==> src/rtl/victim_tag_ctrl.sv <==
// -----------------------------------------------------------------------------
// victim_tag_ctrl
//
// Controller-side command sequencer for the victim cache tag_store. Each
// PROBE or INSERT request from the L1 miss/evict path is turned into a short
// series of single-cycle tag_store commands (lookup, read, write, valid_clear,
// dirty_set). A shadow valid vector selects replacement ways. A round-robin
// pointer picks the victim when every way is valid, and displacing a dirty
// line raises a writeback handshake. Every request finishes with a one-cycle
// response pulse.
//
// Ports
//   clk, rst            clock; asynchronous active-high reset
//   req_*               request channel (req_ready high only while idle)
//   resp_*              one-cycle completion pulse carrying hit/way/dirty
//   wb_*                writeback handshake for an evicted dirty line
//   ts_* (out)          tag_store command strobes, tag and way index
//   ts_* (in)           tag_store lookup/read results, valid one cycle after
//                       the matching command
// -----------------------------------------------------------------------------
module victim_tag_ctrl #(
    parameter  int TAG_WIDTH = 4,
    parameter  int NUM_WAYS  = 4,
    localparam int WAY_W     = $clog2(NUM_WAYS)
) (
    input  logic                 clk,
    input  logic                 rst,

    input  logic                 req_valid,
    output logic                 req_ready,
    input  logic                 req_op,
    input  logic [TAG_WIDTH-1:0] req_tag,
    input  logic                 req_dirty,

    output logic                 resp_valid,
    output logic                 resp_hit,
    output logic [WAY_W-1:0]     resp_way,
    output logic                 resp_dirty,

    output logic                 wb_valid,
    input  logic                 wb_ready,
    output logic [TAG_WIDTH-1:0] wb_tag,
    output logic [WAY_W-1:0]     wb_way,

    output logic                 ts_lookup_en,
    output logic                 ts_read_en,
    output logic                 ts_write_en,
    output logic                 ts_valid_clear,
    output logic                 ts_dirty_set,
    output logic                 ts_dirty_clear,
    output logic [TAG_WIDTH-1:0] ts_tag_in,
    output logic [WAY_W-1:0]     ts_way_index,

    input  logic                 ts_hit,
    input  logic [WAY_W-1:0]     ts_hit_way_index,
    input  logic                 ts_valid_read,
    input  logic                 ts_dirty_read,
    input  logic [TAG_WIDTH-1:0] ts_tag_read
);

    typedef enum logic [3:0] {
        IDLE,
        LOOKUP,
        LK_CHK,
        READ,
        RD_CHK,
        WB,
        WRITE,
        DSET,
        CLEAR,
        RESP
    } state_t;

    localparam logic OP_PROBE = 1'b0;

    state_t                state;
    logic                  op_q;
    logic [TAG_WIDTH-1:0]  tag_q;
    logic                  dirty_q;
    logic                  hit_q;
    logic [WAY_W-1:0]      way_q;
    // Dirty bit of the line read back: for PROBE it is reported directly,
    // for INSERT a dirty victim is exactly the case that issued a writeback,
    // so one register serves resp_dirty for both operations.
    logic                  victim_dirty_q;
    logic [NUM_WAYS-1:0]   shadow_valid;
    logic [WAY_W-1:0]      rr_ptr;

    logic                  free_found;
    logic [WAY_W-1:0]      free_way;
    logic [WAY_W-1:0]      insert_way;

    // This block never clears dirty bits; a tag_store write already does.
    assign ts_dirty_clear = 1'b0;

    // Lowest-index free way from the shadow valid vector.
    // NOTE: every always_comb output gets a default before any conditional
    // assignment, otherwise a latch is inferred for the untaken paths.
    always_comb begin
        free_found = 1'b0;
        free_way   = '0;
        for (int i = NUM_WAYS - 1; i >= 0; i--) begin
            if (!shadow_valid[i]) begin
                free_found = 1'b1;
                free_way   = WAY_W'(i);
            end
        end
    end

    // INSERT way choice: hit way first, then a free way, then the RR victim.
    always_comb begin
        insert_way = rr_ptr;
        if (ts_hit) begin
            insert_way = ts_hit_way_index;
        end else if (free_found) begin
            insert_way = free_way;
        end
    end

    // Single registered FSM. Outputs are loaded on the edge that enters the
    // state they belong to, so every strobe is a clean flop output.
    // NOTE: sequential state uses non-blocking assignments only, so every
    // branch below reads the pre-edge values of the registers it tests.
    always_ff @(posedge clk or posedge rst) begin
        if (rst) begin
            // NOTE: the shadow valid vector and rr_ptr are reset along with the
            // FSM because replacement decisions read them directly; tag_store
            // is cleared concurrently so both views start empty together.
            state          <= IDLE;
            op_q           <= 1'b0;
            tag_q          <= '0;
            dirty_q        <= 1'b0;
            hit_q          <= 1'b0;
            way_q          <= '0;
            victim_dirty_q <= 1'b0;
            shadow_valid   <= '0;
            rr_ptr         <= '0;
            req_ready      <= 1'b1;
            resp_valid     <= 1'b0;
            resp_hit       <= 1'b0;
            resp_way       <= '0;
            resp_dirty     <= 1'b0;
            wb_valid       <= 1'b0;
            wb_tag         <= '0;
            wb_way         <= '0;
            ts_lookup_en   <= 1'b0;
            ts_read_en     <= 1'b0;
            ts_write_en    <= 1'b0;
            ts_valid_clear <= 1'b0;
            ts_dirty_set   <= 1'b0;
            ts_tag_in      <= '0;
            ts_way_index   <= '0;
        end else begin
            // Single-cycle strobes and response fields fall back to 0.
            ts_lookup_en   <= 1'b0;
            ts_read_en     <= 1'b0;
            ts_write_en    <= 1'b0;
            ts_valid_clear <= 1'b0;
            ts_dirty_set   <= 1'b0;
            ts_tag_in      <= '0;
            ts_way_index   <= '0;
            resp_valid     <= 1'b0;
            resp_hit       <= 1'b0;
            resp_way       <= '0;
            resp_dirty     <= 1'b0;

            unique case (state)
                IDLE: begin
                    if (req_valid && req_ready) begin
                        op_q           <= req_op;
                        tag_q          <= req_tag;
                        dirty_q        <= req_dirty;
                        hit_q          <= 1'b0;
                        way_q          <= '0;
                        victim_dirty_q <= 1'b0;
                        req_ready      <= 1'b0;
                        ts_lookup_en   <= 1'b1;
                        ts_tag_in      <= req_tag;
                        state          <= LOOKUP;
                    end
                end

                LOOKUP: begin
                    state <= LK_CHK;
                end

                LK_CHK: begin
                    hit_q <= ts_hit;
                    if (op_q == OP_PROBE) begin
                        if (ts_hit) begin
                            way_q        <= ts_hit_way_index;
                            ts_read_en   <= 1'b1;
                            ts_way_index <= ts_hit_way_index;
                            state        <= READ;
                        end else begin
                            // Capture registers were cleared at accept, so a
                            // miss responds with hit/way/dirty all zero.
                            resp_valid <= 1'b1;
                            state      <= RESP;
                        end
                    end else begin
                        way_q <= insert_way;
                        if (ts_hit || free_found) begin
                            ts_write_en  <= 1'b1;
                            ts_tag_in    <= tag_q;
                            ts_way_index <= insert_way;
                            state        <= WRITE;
                        end else begin
                            // Every way valid: the RR victim is replaced, so
                            // the pointer moves on now.
                            rr_ptr       <= rr_ptr + WAY_W'(1);
                            ts_read_en   <= 1'b1;
                            ts_way_index <= insert_way;
                            state        <= READ;
                        end
                    end
                end

                READ: begin
                    state <= RD_CHK;
                end

                RD_CHK: begin
                    victim_dirty_q <= ts_valid_read && ts_dirty_read;
                    if (op_q == OP_PROBE) begin
                        shadow_valid[way_q] <= 1'b0;
                        ts_valid_clear      <= 1'b1;
                        ts_way_index        <= way_q;
                        state               <= CLEAR;
                    end else if (ts_valid_read && ts_dirty_read) begin
                        wb_valid <= 1'b1;
                        wb_tag   <= ts_tag_read;
                        wb_way   <= way_q;
                        state    <= WB;
                    end else begin
                        ts_write_en  <= 1'b1;
                        ts_tag_in    <= tag_q;
                        ts_way_index <= way_q;
                        state        <= WRITE;
                    end
                end

                WB: begin
                    // wb_tag/wb_way hold their values until the handshake.
                    if (wb_ready) begin
                        wb_valid     <= 1'b0;
                        wb_tag       <= '0;
                        wb_way       <= '0;
                        ts_write_en  <= 1'b1;
                        ts_tag_in    <= tag_q;
                        ts_way_index <= way_q;
                        state        <= WRITE;
                    end
                end

                WRITE: begin
                    shadow_valid[way_q] <= 1'b1;
                    if (dirty_q) begin
                        ts_dirty_set <= 1'b1;
                        ts_way_index <= way_q;
                        state        <= DSET;
                    end else begin
                        resp_valid <= 1'b1;
                        resp_hit   <= hit_q;
                        resp_way   <= way_q;
                        resp_dirty <= victim_dirty_q;
                        state      <= RESP;
                    end
                end

                DSET, CLEAR: begin
                    resp_valid <= 1'b1;
                    resp_hit   <= hit_q;
                    resp_way   <= way_q;
                    resp_dirty <= victim_dirty_q;
                    state      <= RESP;
                end

                RESP: begin
                    req_ready <= 1'b1;
                    state     <= IDLE;
                end

                default: begin
                    req_ready <= 1'b1;
                    state     <= IDLE;
                end
            endcase
        end
    end

endmodule
==> config.mk <==
export PLATFORM = asap7
export DESIGN_NAME = victim_tag_ctrl
export DESIGN_NICKNAME = d
export VERILOG_FILES = /design/src/rtl/victim_tag_ctrl.sv
export SDC_FILE = /design/constraint.sdc
export NUM_CORES = 1
export LEC_CHECK = 0
export ABC_AREA = 1
export BUFFER_PORTS_ARGS = -buffer_cell BUFx2_ASAP7_75t_R
export CAP_MARGIN = 15
export CORE_AREA = 3 3 15.5 9.5
export CORNER = BC
export CTS_CLUSTER_DIAMETER = 10
export CTS_CLUSTER_SIZE = 16
export DETAILED_ROUTE_END_ITERATION = 7
export DIE_AREA = 0 0 18.5 12.5
export PLACE_DENSITY = 0.77
export SKIP_LAST_GASP = 1
export SLEW_MARGIN = 20
export SYNTH_ARGS = -nofsm -noshare
export SYNTH_HDL_FRONTEND = slang
export SYNTH_SLANG_ARGS = --single-unit
==> constraint.sdc <==
# times in ps, capacitances in fF
create_clock -name clk -period 181 [get_ports clk]
set_input_delay 0 -clock clk [delete_from_list [all_inputs] [get_ports clk]]
set_output_delay 0 -clock clk [all_outputs]
set_load 2 [all_outputs]
== After elaboration in Yosys (flattened, before gate mapping) ==
Index checks and enable logic that the tools add are counted.

* $add $sub $neg: 1
* Order comparisons: 2
* Equal/unequal tests: 14
* Multiplexer cells: 83
* Bitwise operators: 5
* Reductions and logical operators: 20

{| class="wikitable"
|+ Operator list
! kind !! number
|-
| 4-bit two-way mux || 16
|-
| 2-bit two-way mux || 20
|-
| 4-bit case mux with 8 select lines || 1
|-
| 1-bit two-way mux || 29
|-
| 4-bit by 3-bit equality test with 1-bit output, second input constant || 4
|-
| 4-bit case mux with 2 select lines || 2
|-
| 4-bit case mux with 4 select lines || 1
|-
| 1-bit case mux with 2 select lines || 6
|-
| 2-bit case mux with 2 select lines || 3
|-
| 2-bit AND reduction || 6
|-
| 2-bit != test, second input constant || 5
|-
| 4-bit by 2-bit equality test with 1-bit output, second input constant || 2
|-
| 2-bit case mux with 4 select lines || 1
|-
| 2-bit nonzero test || 4
|-
| 8-bit OR reduction || 1
|-
| 1-bit case mux with 3 select lines || 2
|-
| 3-bit AND reduction || 2
|-
| 4-bit AND || 1
|-
| 4-bit by 1-bit equality test with 1-bit output, second input constant || 1
|-
| 4-bit equality test, second input constant || 1
|-
| 4-bit logical NOT || 1
|-
| 4-bit NOT || 1
|-
| 4-bit bitwise OR || 1
|-
| 4-bit AND reduction || 1
|-
| 10 further kinds || 13
|}

* Flip-flop bits (word level): 44
* Input port bits: 19
* Output and inout port bits: 25

== Logic depth before layout (Yosys ltp) ==
Gate-level depths: netlist of run 1.

* Depth after elaboration: 8
* Gate-level depth with buffers: 8

== Least setup slack after synthesis of run 1 ==
OpenSTA, ideal clock, no wires.

* Path type: register to register
* From: register state[2]
* To: register rr_ptr[1]
* Library setup time: 14.7 ps
* Data arrival time: 159.8 ps
* Required time: 166.3 ps
* Slack: 6.5 ps
* Stages on the path, launching flop included: 7
* Path buffers: 0
* Clock period less this slack: 174.5 ps
* Cell sequence: DFFASRHQNx1 -> NAND2x2 -> NOR2x2 -> NAND2x2 -> INVx2 -> NAND2x1 -> XOR2x2

* Cells in the longest elaborated chain, start to end: 2

{| class="wikitable"
|+ RTL lines
! item !! RTL line !! text
|-
| from (decl) || 76 || <nowiki>state_t state;</nowiki>
|-
| from (signal assigned) || 129 || <nowiki>state <= IDLE;</nowiki>
|-
| from (signal assigned) || 179 || <nowiki>state <= LOOKUP;</nowiki>
|-
| from (signal assigned) || 184 || <nowiki>state <= LK_CHK;</nowiki>
|-
| 4-bit by 2-bit equality test with 1-bit output || 167 || <nowiki>unique case (state)</nowiki>
|-
| 3-bit AND reduction (no line) || - ||
|-
| to (signal assigned) || 211 || <nowiki>rr_ptr <= rr_ptr + WAY_W'(1);</nowiki>
|-
| to (decl) || 87 || <nowiki>logic [WAY_W-1:0] rr_ptr;</nowiki>
|}

No other way between the ends.
A chain may end at the register's enable or synchronous reset.

== Worst setup path in the final report of run 1 ==
* From: register state[2]
* To: register wb_way[1]

* Cells in the longest elaborated chain, start to end: 3
* Elaborated cells between the ends (all ways): 8
* Those cells by class: eq/ne: 5; mux: 1; reduce/logical: 2

{| class="wikitable"
|+ RTL lines
! item !! RTL line !! text
|-
| 4-bit by 3-bit equality test with 1-bit output || 167 ||
|-
| 2-bit != test (no line) or 2-bit nonzero test (tied branches) || - ||
|-
| 4-bit AND reduction (no line) || - ||
|-
| to (signal assigned) || 233 || <nowiki>wb_way <= way_q;</nowiki>
|-
| to (decl) || 43 || <nowiki>output logic [WAY_W-1:0] wb_way,</nowiki>
|}

Parallel ways exist; a longest one is shown, timed or not.

==> summary by stage, run 1 <==
Synthesis
Ranked by total cell area, the synthesized netlist is headed by DFFASRHQNx1 (47%), OAI21x1 (9.5%), NAND2x1 (9.3%). The area of the mapped netlist is approximately 36 µm². The number of synthesized register bits is 44. The Yosys warning count is 1. The portion of the post-synthesis area used by sequential elements is between 40% and 50%. The count of cell types in the netlist is 31. Summed over its instances, the top area cell type makes up a little under half of the synthesized netlist area. The area share of fa/ha/maj cells after synthesis is 0%.

Summing the areas of all compound-gate instances in the mapped netlist gives between 10% and 20% of the synthesized area. Counting flops with an async set or reset pin after synthesis yields a share of 100.0%. The dominant combinational cell family by area after synthesis is simple AND/OR/NAND/NOR gates. The average footprint of a synthesized cell is 0.1413 µm².

The synthesized design spends more area on one cell type than any other, namely DFFASRHQNx1. The number of instances in the synthesized netlist is 252. The most used flip-flop cell after synthesis is DFFASRHQNx1. After Yosys synthesis, XOR and XNOR cells account for less than 1% of the synthesized area. Summing the areas of all and, or, nand and nor instances in the mapped netlist gives between 20 and 30% of the synthesized area.

Critical path
Grouping stages by cell kind, the critical path spends the most delay in simple AND/OR/NAND/NOR gates. The signal on the critical path passes through BUFx3 > INVx4 > NAND2x2 > NOR2x1 > AND3x1 > BUFx3 > NAND2x1 > OAI21x1. STA classifies the critical path startpoint as a flop.

The most numerous cell type found on the critical path is BUFx3. The biggest cell delay along the critical path is 40 ps. STA classifies the critical path endpoint as a flop. The critical path data required time is between 200 and 250 ps. The sum of buffers and inverters on the critical path is 3. The setup path with the least slack is of type reg -> reg.

Data on the critical path arrives at its endpoint at roughly 210 ps. The slack of the worst reg-to-reg path is about 3.4 ps. The highest-delay cell along the critical path is DFFASRHQNx1. Of all nets on the critical path, the largest fanout is 7.

Timing
The final-report max-slew violation count was 0. The worst setup skew after layout is roughly 2.8 ps. The worst slew margin relative to its limit is between 60% and 70%. The slew at the pin with the worst max-slew slack is roughly 120 ps. The final number of hold-violating endpoints is 0.

The tightest hold path in the finished design has a slack of approximately 0.61 ps. After layout, the worst path uses a little over nine tenths of the clock period. The final-layout setup total negative slack is 0 ps. The highest clock rate is between 5 and 6 GHz. Setup slack closes at 3.411 ps. Setup repair after global routing could not meet its margin everywhere.

The post-route minimum period is around 180 ps. Setup violations remaining at the end of the flow were counted as 0.

Detailed routing
For this run, design rule violations remaining after detail routing come to 0. The count of nets left with antenna violations once routing finished came out at 0. Before antenna repair, the detailed router went through 2 iterations. For this block, the initial DRC count from the detailed router was 28. The routed length per placed instance is 1.630 µm. The detailed-route wire length is ~710 µm. After detailed routing, the number of vias per cell comes to approximately 5.7. The number of vias in the routed layout is 2,483.

Finish
The area occupied by multi-input gates is around 15 µm². The flip-flop and latch area is about 17 µm². The synthesis-to-finish area growth is 29.08%.

The total inserted antenna cells is 0. The count of fill cells added during filler insertion is about 380. The final layout contains 410 nets. For this run, the number of standard cells in the final layout without fillers is ~440. The proportion of layout cells with a drive suffix above 1 is approximately a third.

Placement
Timing analysis after detailed placement gives a worst setup slack of ~6.4 ps. Including well taps, the total number of placed cells is roughly 380. The number of port buffers is 42. The congestion estimate from routability-driven global placement came to a little under 0.6. Detailed placement ended at an HPWL of roughly 580 µm.

Floorplanning
The floorplan step set the die height to approximately 13 µm. The total core area is about 77 µm². The number of primary I/O pins is 44.

The area of the die is about 230 µm². The number of rows created at floorplan is 23. The horizontal die dimension is approximately 19 µm. For this configuration, the core starts out at a cell density of between 40 and 50%.

Global routing
The first-pass GRT wire length is 1147 µm. The all-layer global routing usage is approximately 3.8%. The number of global-route vias before repair is around 2.4k.

The global route total overflow is 0. The pin count of the biggest net entering global routing is 45.

Flow run
The max capacitance violation total is 0.

Clock tree
The root buffer cell is BUFx4. The clock drives 44 sinks. Clock latency on the worst-skew pair, taken at its later pin, is roughly 42 ps.

The total clock buffers created by CTS is 5. TritonCTS built the clock tree. The number of buffers between clock root and the deepest sink is 2.

The number of setup buffers added after CTS is 0. After clock tree synthesis, the clock-pin slew on the worst setup and hold paths is about 19 ps. The H-tree was split into 2 levels.

Pwr
The total power per unit cell area is ~33,000 mW/mm². The overall power is between 1 and 1.5 mW. VDD sags by at most roughly 12 mV. The leakage power figure is ~23 nW.

Worst hold path
The min-delay analysis places its worst path in the category in -> reg.

Run status
The run finished with clean final reports.
-- metal layers --
layer  track usage, %  vias up  routed length (µm)
M1                  -      989                   -
M2              8.355     1352                 286
M3              7.365      116                 321
M4              1.226       26                  53
M5              1.724        0                  53
M6                  0        0                   0
M7                  0        -                   0
-- worst reg2reg max path, delay by kind of cell, from the launching register on --
| family | cells | stage delay, ps |
|---|---|---|
| AND/OR/NAND/NOR | 4 | 67 |
| flip-flops | 1 | 40 |
| AO/OA/AOI/OAI | 1 | 7 |
| buffers and inverters | 3 | 51 |
-- registers in the layout, indices dropped and copies added, names as in the netlist, 2 cells and up --
register and flops:
resp_way 2, rr_ptr 2, state 4, ts_tag_in 4, ts_way_index 2, shadow_valid 4
wb_way 2, wb_tag 4, way_q 2, tag_q 4
-- per-stage QoR --
step / utilization [%] / cell area (µm²)
final: 59.33 / 45.96
after global routing: 59.33 / 45.96
after CTS: 59.08 / 45.77
after detailed placement: 53.75 / 41.64
after global placement: 53.75 / 41.64
after floorplan: - / 37.49
-- cells in the final DEF, fill, tap and decap left out, drive strengths merged, types with 2 or more instances in the layout --
master       n
INV         55
AND2         9
AND3         4
AOI21        5
NAND3        4
NOR2        30
BUF        103
AO22         2
NAND2       45
OAI21       29
DFFASRHQN   44
AO21         9
TIEHI       44
-- worst paths after layout --
path | start | end | cells past startpoint
min | ts_valid_read | ts_way_index[1]$_DFF_PP0_ | 5
max reg2reg | state[2]$_DFFE_PP0P_ | wb_way[1]$_DFFE_PP0P_ | 8
max in group asynchronous | rst | req_ready$_DFFE_PP1P_ | 5
min in group asynchronous | rst | resp_way[1]$_DFF_PP0_ | 5
min reg2reg | wb_tag[2]$_DFFE_PP0P_ | wb_tag[2]$_DFFE_PP0P_ | 1
max | state[2]$_DFFE_PP0P_ | wb_way[1]$_DFFE_PP0P_ | 8
-- timing repair --
| action | CTS | global route |
|---|---|---|
| hold buffers | 45 | 1 |
| endpoints found under the hold margin | 68 | 1 |
| gates resized for setup | 0 | 2 |
| setup endpoints to repair | 0 | 9 |
-- cells in the mapped netlist, drive strengths merged, types with 2 or more instances --
| master | number |
|---|---|
| AO22 | 2 |
| AO21 | 9 |
| AND3 | 4 |
| NOR2 | 30 |
| DFFASRHQN | 44 |
| INV | 54 |
| AOI21 | 5 |
| OAI21 | 29 |
| AND2 | 9 |
| BUF | 7 |
| NAND3 | 4 |
| NAND2 | 45 |
-- final cells by class --
| class | count | area share (%) |
|---|---|---|
| clock buffers | 7 | 1.650 |
| clock inverters | 1 | 0.1904 |
| inverters | 54 | 5.457 |
| multi-input cells | 145 | 33.60 |
| flip-flops and latches | 44 | 36.29 |
| well taps | 46 | 2.919 |
| tie cells | 45 | 4.283 |
| repair buffers | 96 | 15.61 |
-- where the power goes --
part / switching (mW) / internal [mW] / total, mW
sequential: 0.0774 / 0.440 / 0.518
combinational: 0.471 / 0.290 / 0.761
clock: 0.116 / 0.102 / 0.217
total: 0.664 / 0.833 / 1.50
-- cell families (layout without fill, tap and decap cells) --
group | after synthesis | count (layout)
compound gates | 48 | 48
simple gates | 95 | 95
other cells | 2 | 45
flops | 44 | 44
xor+xnor | 2 | 2
buf+inv | 61 | 158
Note: power is estimated with default switching activity, not from simulation.
==> inputs of run 2 (changes only) <==
- CTS_BUF_LIST: default -> BUFx4_ASAP7_75t_R BUFx8_ASAP7_75t_R
==> run 2 against run 1 <==
Setup slack lost 0.38 ps. Maximum frequency shrank 0.21%. Global-route usage about the same. Register-to-register slack about the same. Sequential cell count unchanged. Clock power increased by 4%. Combinational power about the same. Critical path type unchanged. Largest power group unchanged. Highest routed layer unchanged.
==> summary by stage, run 2 (synthesis results as in run 1) <==
Run status
The flow ran to the end, and the final reports show no timing, DRC or antenna violations.

Detailed routing
The detailed-route wire length is 710 µm (-0.56%). The routed length per placed instance came to 1.625 µm (-0.33%). The number of nets with antenna violations after routing is 0 (unchanged). The starting DRC count in detailed routing came to 30 (+7.1%). The via count normalized by instance count is 5.664 (about the same). The first-pass iteration count of the detailed router came to 4 (+2). The number of vias in the routed layout was 2,475 (-0.32%).

The residual DRC count is 0 (unchanged).

Critical path
Traced cell by cell, the critical path runs through BUFx3 > INVx4 > NAND2x2 > NOR2x1 > AND3x1 > BUFx3 > NAND2x1 > OAI21x1. The worst endpoint data arrival time was 207 ps (about the same). The endpoint class of the critical path is a flop. On the critical path, the stage with the largest delay is an instance of DFFASRHQNx1. The biggest cell delay along the critical path is 40 ps (about the same). Among cell families on the critical path, the largest total delay comes from simple AND/OR/NAND/NOR gates. The critical path data required time is 210 ps (about the same). The largest fanout of any net on the critical path came to 7 (unchanged).

The cell that appears most often on the critical path is BUFx3. The sum of buffers and inverters on the critical path came to 3 (unchanged). The setup path with the least slack is of type reg -> reg.

The worst setup path is launched from a flop.

Clock tree
The total clock buffers created by CTS came to 5 (unchanged). In this run the clock root is driven by a BUFx4. The level count of the clock H-tree is 2 (unchanged). The clock latency on the worst-skew pair was 42 ps (about the same). The clock tree from TritonCTS is built.

The clock-pin slew reported for the worst setup and hold paths after clock tree synthesis is 19 ps (about the same). The number of buffers between clock root and the deepest sink is 2 (unchanged). The number of clock sinks is 44 (unchanged).

The number of buffers inserted to repair setup after CTS is 0 (unchanged).

Finish
The total inserted antenna cells came to 0 (unchanged). The synthesis-to-finish area growth came to 28.95% (about the same). The proportion of layout cells with a drive suffix above 1 came to 34.78% (-0.17 points). In the layout the commonest cells are BUFx2 (87), INVx1 (49), DFFASRHQNx1 (44), TIEHIx1 (44), NAND2x1 (36).

The count of non-filler cells in the finished layout is 437 (-0.23%). The share of the core filled with cells is 59.27% (about the same). The net total in the final layout is 409 (-0.24%). The library cell used most frequently in the layout, excluding fill and tap cells, is BUFx2.

Pwr
The worst vdd rail ir drop is 12.56 mV (+1.1%). The overall power is 1.503 mW (+0.45%). The leakage power figure came to 22.53 nW (about the same). The total power per unit cell area came to 32,740 mW/mm² (+0.54%).

Global routing
The first-pass GRT wire length is 1147 µm (unchanged). The global route total overflow is 0 (unchanged). The number of global-route vias before repair is 2,418 (-0.53%). The pin count of the biggest net entering global routing is 45 (unchanged). The all-layer global routing usage is 3.819% (-0.021 points).

Flow run
The max capacitance violation total is 0 (unchanged).

Timing
The ratio of final minimum period to clock period is 98.32% (+0.21 points). The final-layout setup total negative slack was 0 ps (unchanged). The final setup violation count is 0 (unchanged). The slew at the pin with the worst max-slew slack is 120.6 ps (-1.539 ps). The worst slew margin relative to its limit is 62.32% (+0.48 points). The highest clock rate is 5.619 GHz (-0.21%). The final number of hold-violating endpoints was 0 (unchanged). The worst hold slack came to 0.5700 ps (-0.04391 ps).

The worst setup skew after layout came to 2.555 ps (-0.2119 ps). Setup repair after global routing could not meet its margin everywhere. The final-report max-slew violation count was 0 (unchanged). The post-route minimum period was 178.0 ps (+0.3784 ps).

Placement
The count of placed standard cells including taps is 384 (unchanged). The number of port buffers is 42 (unchanged). The total half-perimeter wirelength after legalization and detailed placement is 580.6 µm (unchanged). The final weighted congestion in routability-driven placement is 0.5767 (unchanged).

Floorplanning
The area of the die is 231.3 µm² (unchanged). The total core area is 77.46 µm² (unchanged). The effective utilization at floorplan is 45.96% (unchanged). The number of rows created at floorplan came to 23 (unchanged). The die span in y is 12.50 µm (unchanged). The horizontal die dimension is 18.50 µm (unchanged).

The number of primary I/O pins is 44 (unchanged).

Worst hold path
The tightest min-delay check is of the in -> reg type.
## run 2: metal layers
layer  GRT usage (%)  routed length [µm]  up-vias
M7                 0                   0        -
M6                 0                   0        0
M5             1.563                  47        0
M4             1.226                  55       29
M3             7.365                 322      136
M2             8.385                 284     1323
M1                 -                   -      987
## run 2: worst paths after layout
check                                           start                         to  slack [ps]  cells past startpoint
worst min register to register  wb_tag[2]$_DFFE_PP0P_      wb_tag[2]$_DFFE_PP0P_          38                      1
max in group asynchronous                         rst      req_ready$_DFFE_PP1P_         117                      5
min in group asynchronous                         rst      resp_way[1]$_DFF_PP0_           6                      5
worst min-delay path                    ts_valid_read  ts_way_index[1]$_DFF_PP0_         0.6                      5
worst max-delay path             state[2]$_DFFE_PP0P_      wb_way[1]$_DFFE_PP0P_           3                      8
worst max register to register   state[2]$_DFFE_PP0P_      wb_way[1]$_DFFE_PP0P_           3                      8
## run 2: what timing repair did
item,CTS,global route
hold buffers,44,1
hold endpoints to repair,68,11
setup endpoints to repair,0,9
gates resized for setup,0,2
## run 2: per-stage QoR
stage,cell area [µm²],worst slack (ps)
5_1_grt,45.91,-3.230
3_5_place_dp,41.64,6.408
6_report,45.91,3.033
4_1_cts,45.72,2.947
3_3_place_gp,41.64,9.350
2_1_floorplan,37.49,6.531
## run 2: final cells by class
| class | instances | area (µm²) |
|---|---|---|
| clock buffer | 7 | 0.7873 |
| fill | 381 | 31.55 |
| multi-input combinational | 145 | 15.44 |
| inverter | 54 | 2.508 |
| sequential | 44 | 16.68 |
| timing repair buffer | 95 | 7.100 |
| tie | 45 | 1.968 |
| clock inverter | 1 | 0.08748 |
| tap | 46 | 1.341 |
## run 2: report_power, final
part           switching (mW)  leakage [nW]  total, mW  internal (mW)
clock network           0.117         0.674      0.225          0.108
logic                   0.470          17.2      0.760          0.290
registers              0.0777          4.69      0.518          0.440
total                   0.665          22.5       1.50          0.838
## run 2: worst min-delay path, cell delays in order
cell and delay, ps:
BUFx2 10, NAND2x1 9, OA21x2 20, OAI21x1 9, NAND2x1 7
==> inputs of run 3 (changes only) <==
- PLACE_DENSITY: 0.77 -> 0.7
==> run 3 against run 2 <==
Via count grew 2.7%. Sequential share of layout area fell by 0.91 points. Worst hold slack gained 0.46 ps. Clock skew fell by 0.10 ps. Wire length increased by 6.3%. Critical endpoint is now victim_dirty_q$_DFFE_PP0P_. Critical path type unchanged. Register-to-register slack hardly changed. Utilization grew 1.5 points. Maximum frequency decreased by 0.35%. Largest cell class unchanged.
==> summary by stage, run 3 (synthesis results as in run 1) <==
Global routing
The global route total overflow is 0 (unchanged). The all-layer global routing usage is 3.970% (+0.15 points). The first-pass GRT wire length is 1176 µm (+2.5%).

The number of global-route vias before repair is 2,402 (-0.66%). The pin count of the biggest net entering global routing is 21 (-53%).

Timing
The slew at the pin with the worst max-slew slack came to 47.09 ps (-73.48 ps). The final-report max-slew violation count is 0 (unchanged). Setup repair after global routing could not meet its margin everywhere.

The final-layout setup total negative slack is 0 ps (unchanged). The final worst setup slack came to 2.399 ps (-0.6335 ps). The ratio of final minimum period to clock period came to 98.67% (+0.35 points). The worst setup skew after layout came to 2.452 ps (-0.1031 ps). The highest clock rate is 5.599 GHz (-0.35%). The worst slew margin relative to its limit was 85.28% (+23 points). The final setup violation count is 0 (unchanged). The post-route minimum period is 178.6 ps (+0.6335 ps).

The final number of hold-violating endpoints is 0 (unchanged).

Floorplanning
The effective utilization at floorplan came to 45.96% (unchanged). The number of primary I/O pins is 44 (unchanged). The horizontal die dimension is 18.50 µm (unchanged). The number of rows created at floorplan came to 23 (unchanged).

The total core area came to 77.46 µm² (unchanged). The die span in y is 12.50 µm (unchanged). The area of the die was 231.3 µm² (unchanged).

Critical path
The largest fanout of any net on the critical path is 15 (+8). The critical path data required time is 210 ps (about the same). The type of the worst setup path is reg -> reg. The startpoint kind of the worst setup timing path is a flop. The worst endpoint data arrival time is 208 ps (about the same). The worst setup path is captured at a flop.

Finish
The total inserted antenna cells came to 0 (unchanged). The net total in the final layout came to 423 (+3.4%). The library cell used most frequently in the layout, excluding fill and tap cells, is BUFx2. The proportion of layout cells with a drive suffix above 1 is 36.79% (+2.0 points). The count of fill cells added during filler insertion is 413 (+8.4%). The final cell area excluding filler cells came to 47.09 µm² (+2.6%).

Relative to the synthesized area, the layout overhead comes to 32.27%. In the layout the commonest cells are BUFx2 (92), INVx1 (49), DFFASRHQNx1 (44), TIEHIx1 (44), NAND2x1 (38).

Placement
The final weighted congestion in routability-driven placement is 0.5699 (-1.2%). The area after detailed placement came to 41.82 µm² (+0.42%). The setup slack after placement was 6.265 ps (-0.1428 ps). The number of port buffers is 42 (unchanged). The total half-perimeter wirelength after legalization and detailed placement is 610.3 µm (+5.1%).

Clock tree
The number of clock sinks is 44 (unchanged). The clock-pin slew reported for the worst setup and hold paths after clock tree synthesis is 20 ps (about the same). The root buffer cell is BUFx4.

The clock tree from TritonCTS is built. The total clock buffers created by CTS is 5 (unchanged). The clock latency on the worst-skew pair came to 42 ps (about the same).

The number of buffers between clock root and the deepest sink was 2 (unchanged). The level count of the clock H-tree is 2 (unchanged).

Detailed routing
The residual DRC count came to 0 (unchanged). The detailed-route wire length came to 755 µm (+6.3%). The starting DRC count in detailed routing was 29 (-3.3%). The number of nets with antenna violations after routing is 0 (unchanged). The length of routed M4 wiring is 58 µm (+5.5%). The via count normalized by instance count is 5.634 (-0.52%). The first-pass iteration count of the detailed router is 2 (-2).

The routed length per placed instance is 1.674 µm (+3.0%). The M2 routed wirelength after detailed routing is 303 µm (+6.7%). The M3 routed wirelength is 349 µm (+8.4%). The number of vias in the routed layout came to 2,541 (+2.7%).

Worst hold path
The worst hold path belongs to the class in -> reg.

Flow run
The max capacitance violation total was 0 (unchanged).

Run status
The flow ran to the end, and the final reports show no timing, DRC or antenna violations.

Pwr
The leakage power figure is 23.55 nW (+4.5%). The worst vdd rail ir drop was 12.12 mV (-3.5%). The total power per unit cell area was 33,160 mW/mm² (+1.3%).
## run 3: critical path, stage by stage (launching register included)
cell and delay [ps]:
DFFASRHQNx1 40, BUFx3 22, NAND2x2 20, NOR2x2 18
AND2x6 26, BUFx3 18, NOR2x1 7, AO21x1 13
## run 3: repair_timing
action                     CTS  global route
setup endpoints to repair    0            11
gates resized for setup      0             2
setup buffers                0             7
hold buffers                50             0
hold endpoints to repair    36             0
## run 3: worst paths after layout
check                                      startpoint                         end  slack (ps)  cells after the start
worst max-delay path             state[0]$_DFFE_PP0P_  victim_dirty_q$_DFFE_PP0P_           2                      7
worst min-delay path                           ts_hit        ts_read_en$_DFF_PP0_           1                      5
worst max register to register   state[0]$_DFFE_PP0P_  victim_dirty_q$_DFFE_PP0P_           2                      7
worst min register to register  wb_tag[0]$_DFFE_PP0P_       wb_tag[0]$_DFFE_PP0P_          38                      1
max in group asynchronous                         rst       rr_ptr[1]$_DFFE_PP0P_         129                      7
min in group asynchronous                         rst       req_ready$_DFFE_PP1P_           7                      6
## run 3: metal layers
| layer | global-route usage, % | share of wire (%) |
|---|---|---|
| M5 | 1.527 | 5.7 |
| M2 | 8.999 | 40 |
| M6 | 0 | 0 |
| M4 | 1.226 | 7.7 |
| M7 | 0 | 0 |
| M3 | 7.512 | 46 |
## run 3: layout make-up
type,count,area (µm²),share of cell area [%]
Inverter,54,2.508,5.325
Multi-Input combinational cell,145,15.41,32.72
Sequential cell,44,16.68,35.42
Tap cell,46,1.341,2.848
Clock inverter,1,0.07290,0.1548
Clock buffer,7,0.8602,1.827
Timing Repair Buffer,109,8.252,17.52
Tie cell,45,1.968,4.180
## run 3: through the flow
stage | instances | utilization (%) | hold slack, ps | power, mW
floorplan | 295 | - | 2.146 | 1.141
global placement | 386 | 53.98 | 15.05 | 1.257
detailed placement | 386 | 53.98 | 15.27 | 1.266
CTS | 444 | 59.89 | 0.7584 | 1.544
global route | 451 | 60.79 | 1.702 | 1.620
finish | 451 | 60.79 | 1.026 | 1.561
## run 3: power breakdown
group,total (mW),switching (mW),leakage [nW],internal [mW]
Clock,0.235,0.116,0.734,0.119
Sequential,0.512,0.0721,4.69,0.440
Combinational,0.814,0.492,18.1,0.322
Total,1.56,0.680,23.5,0.881
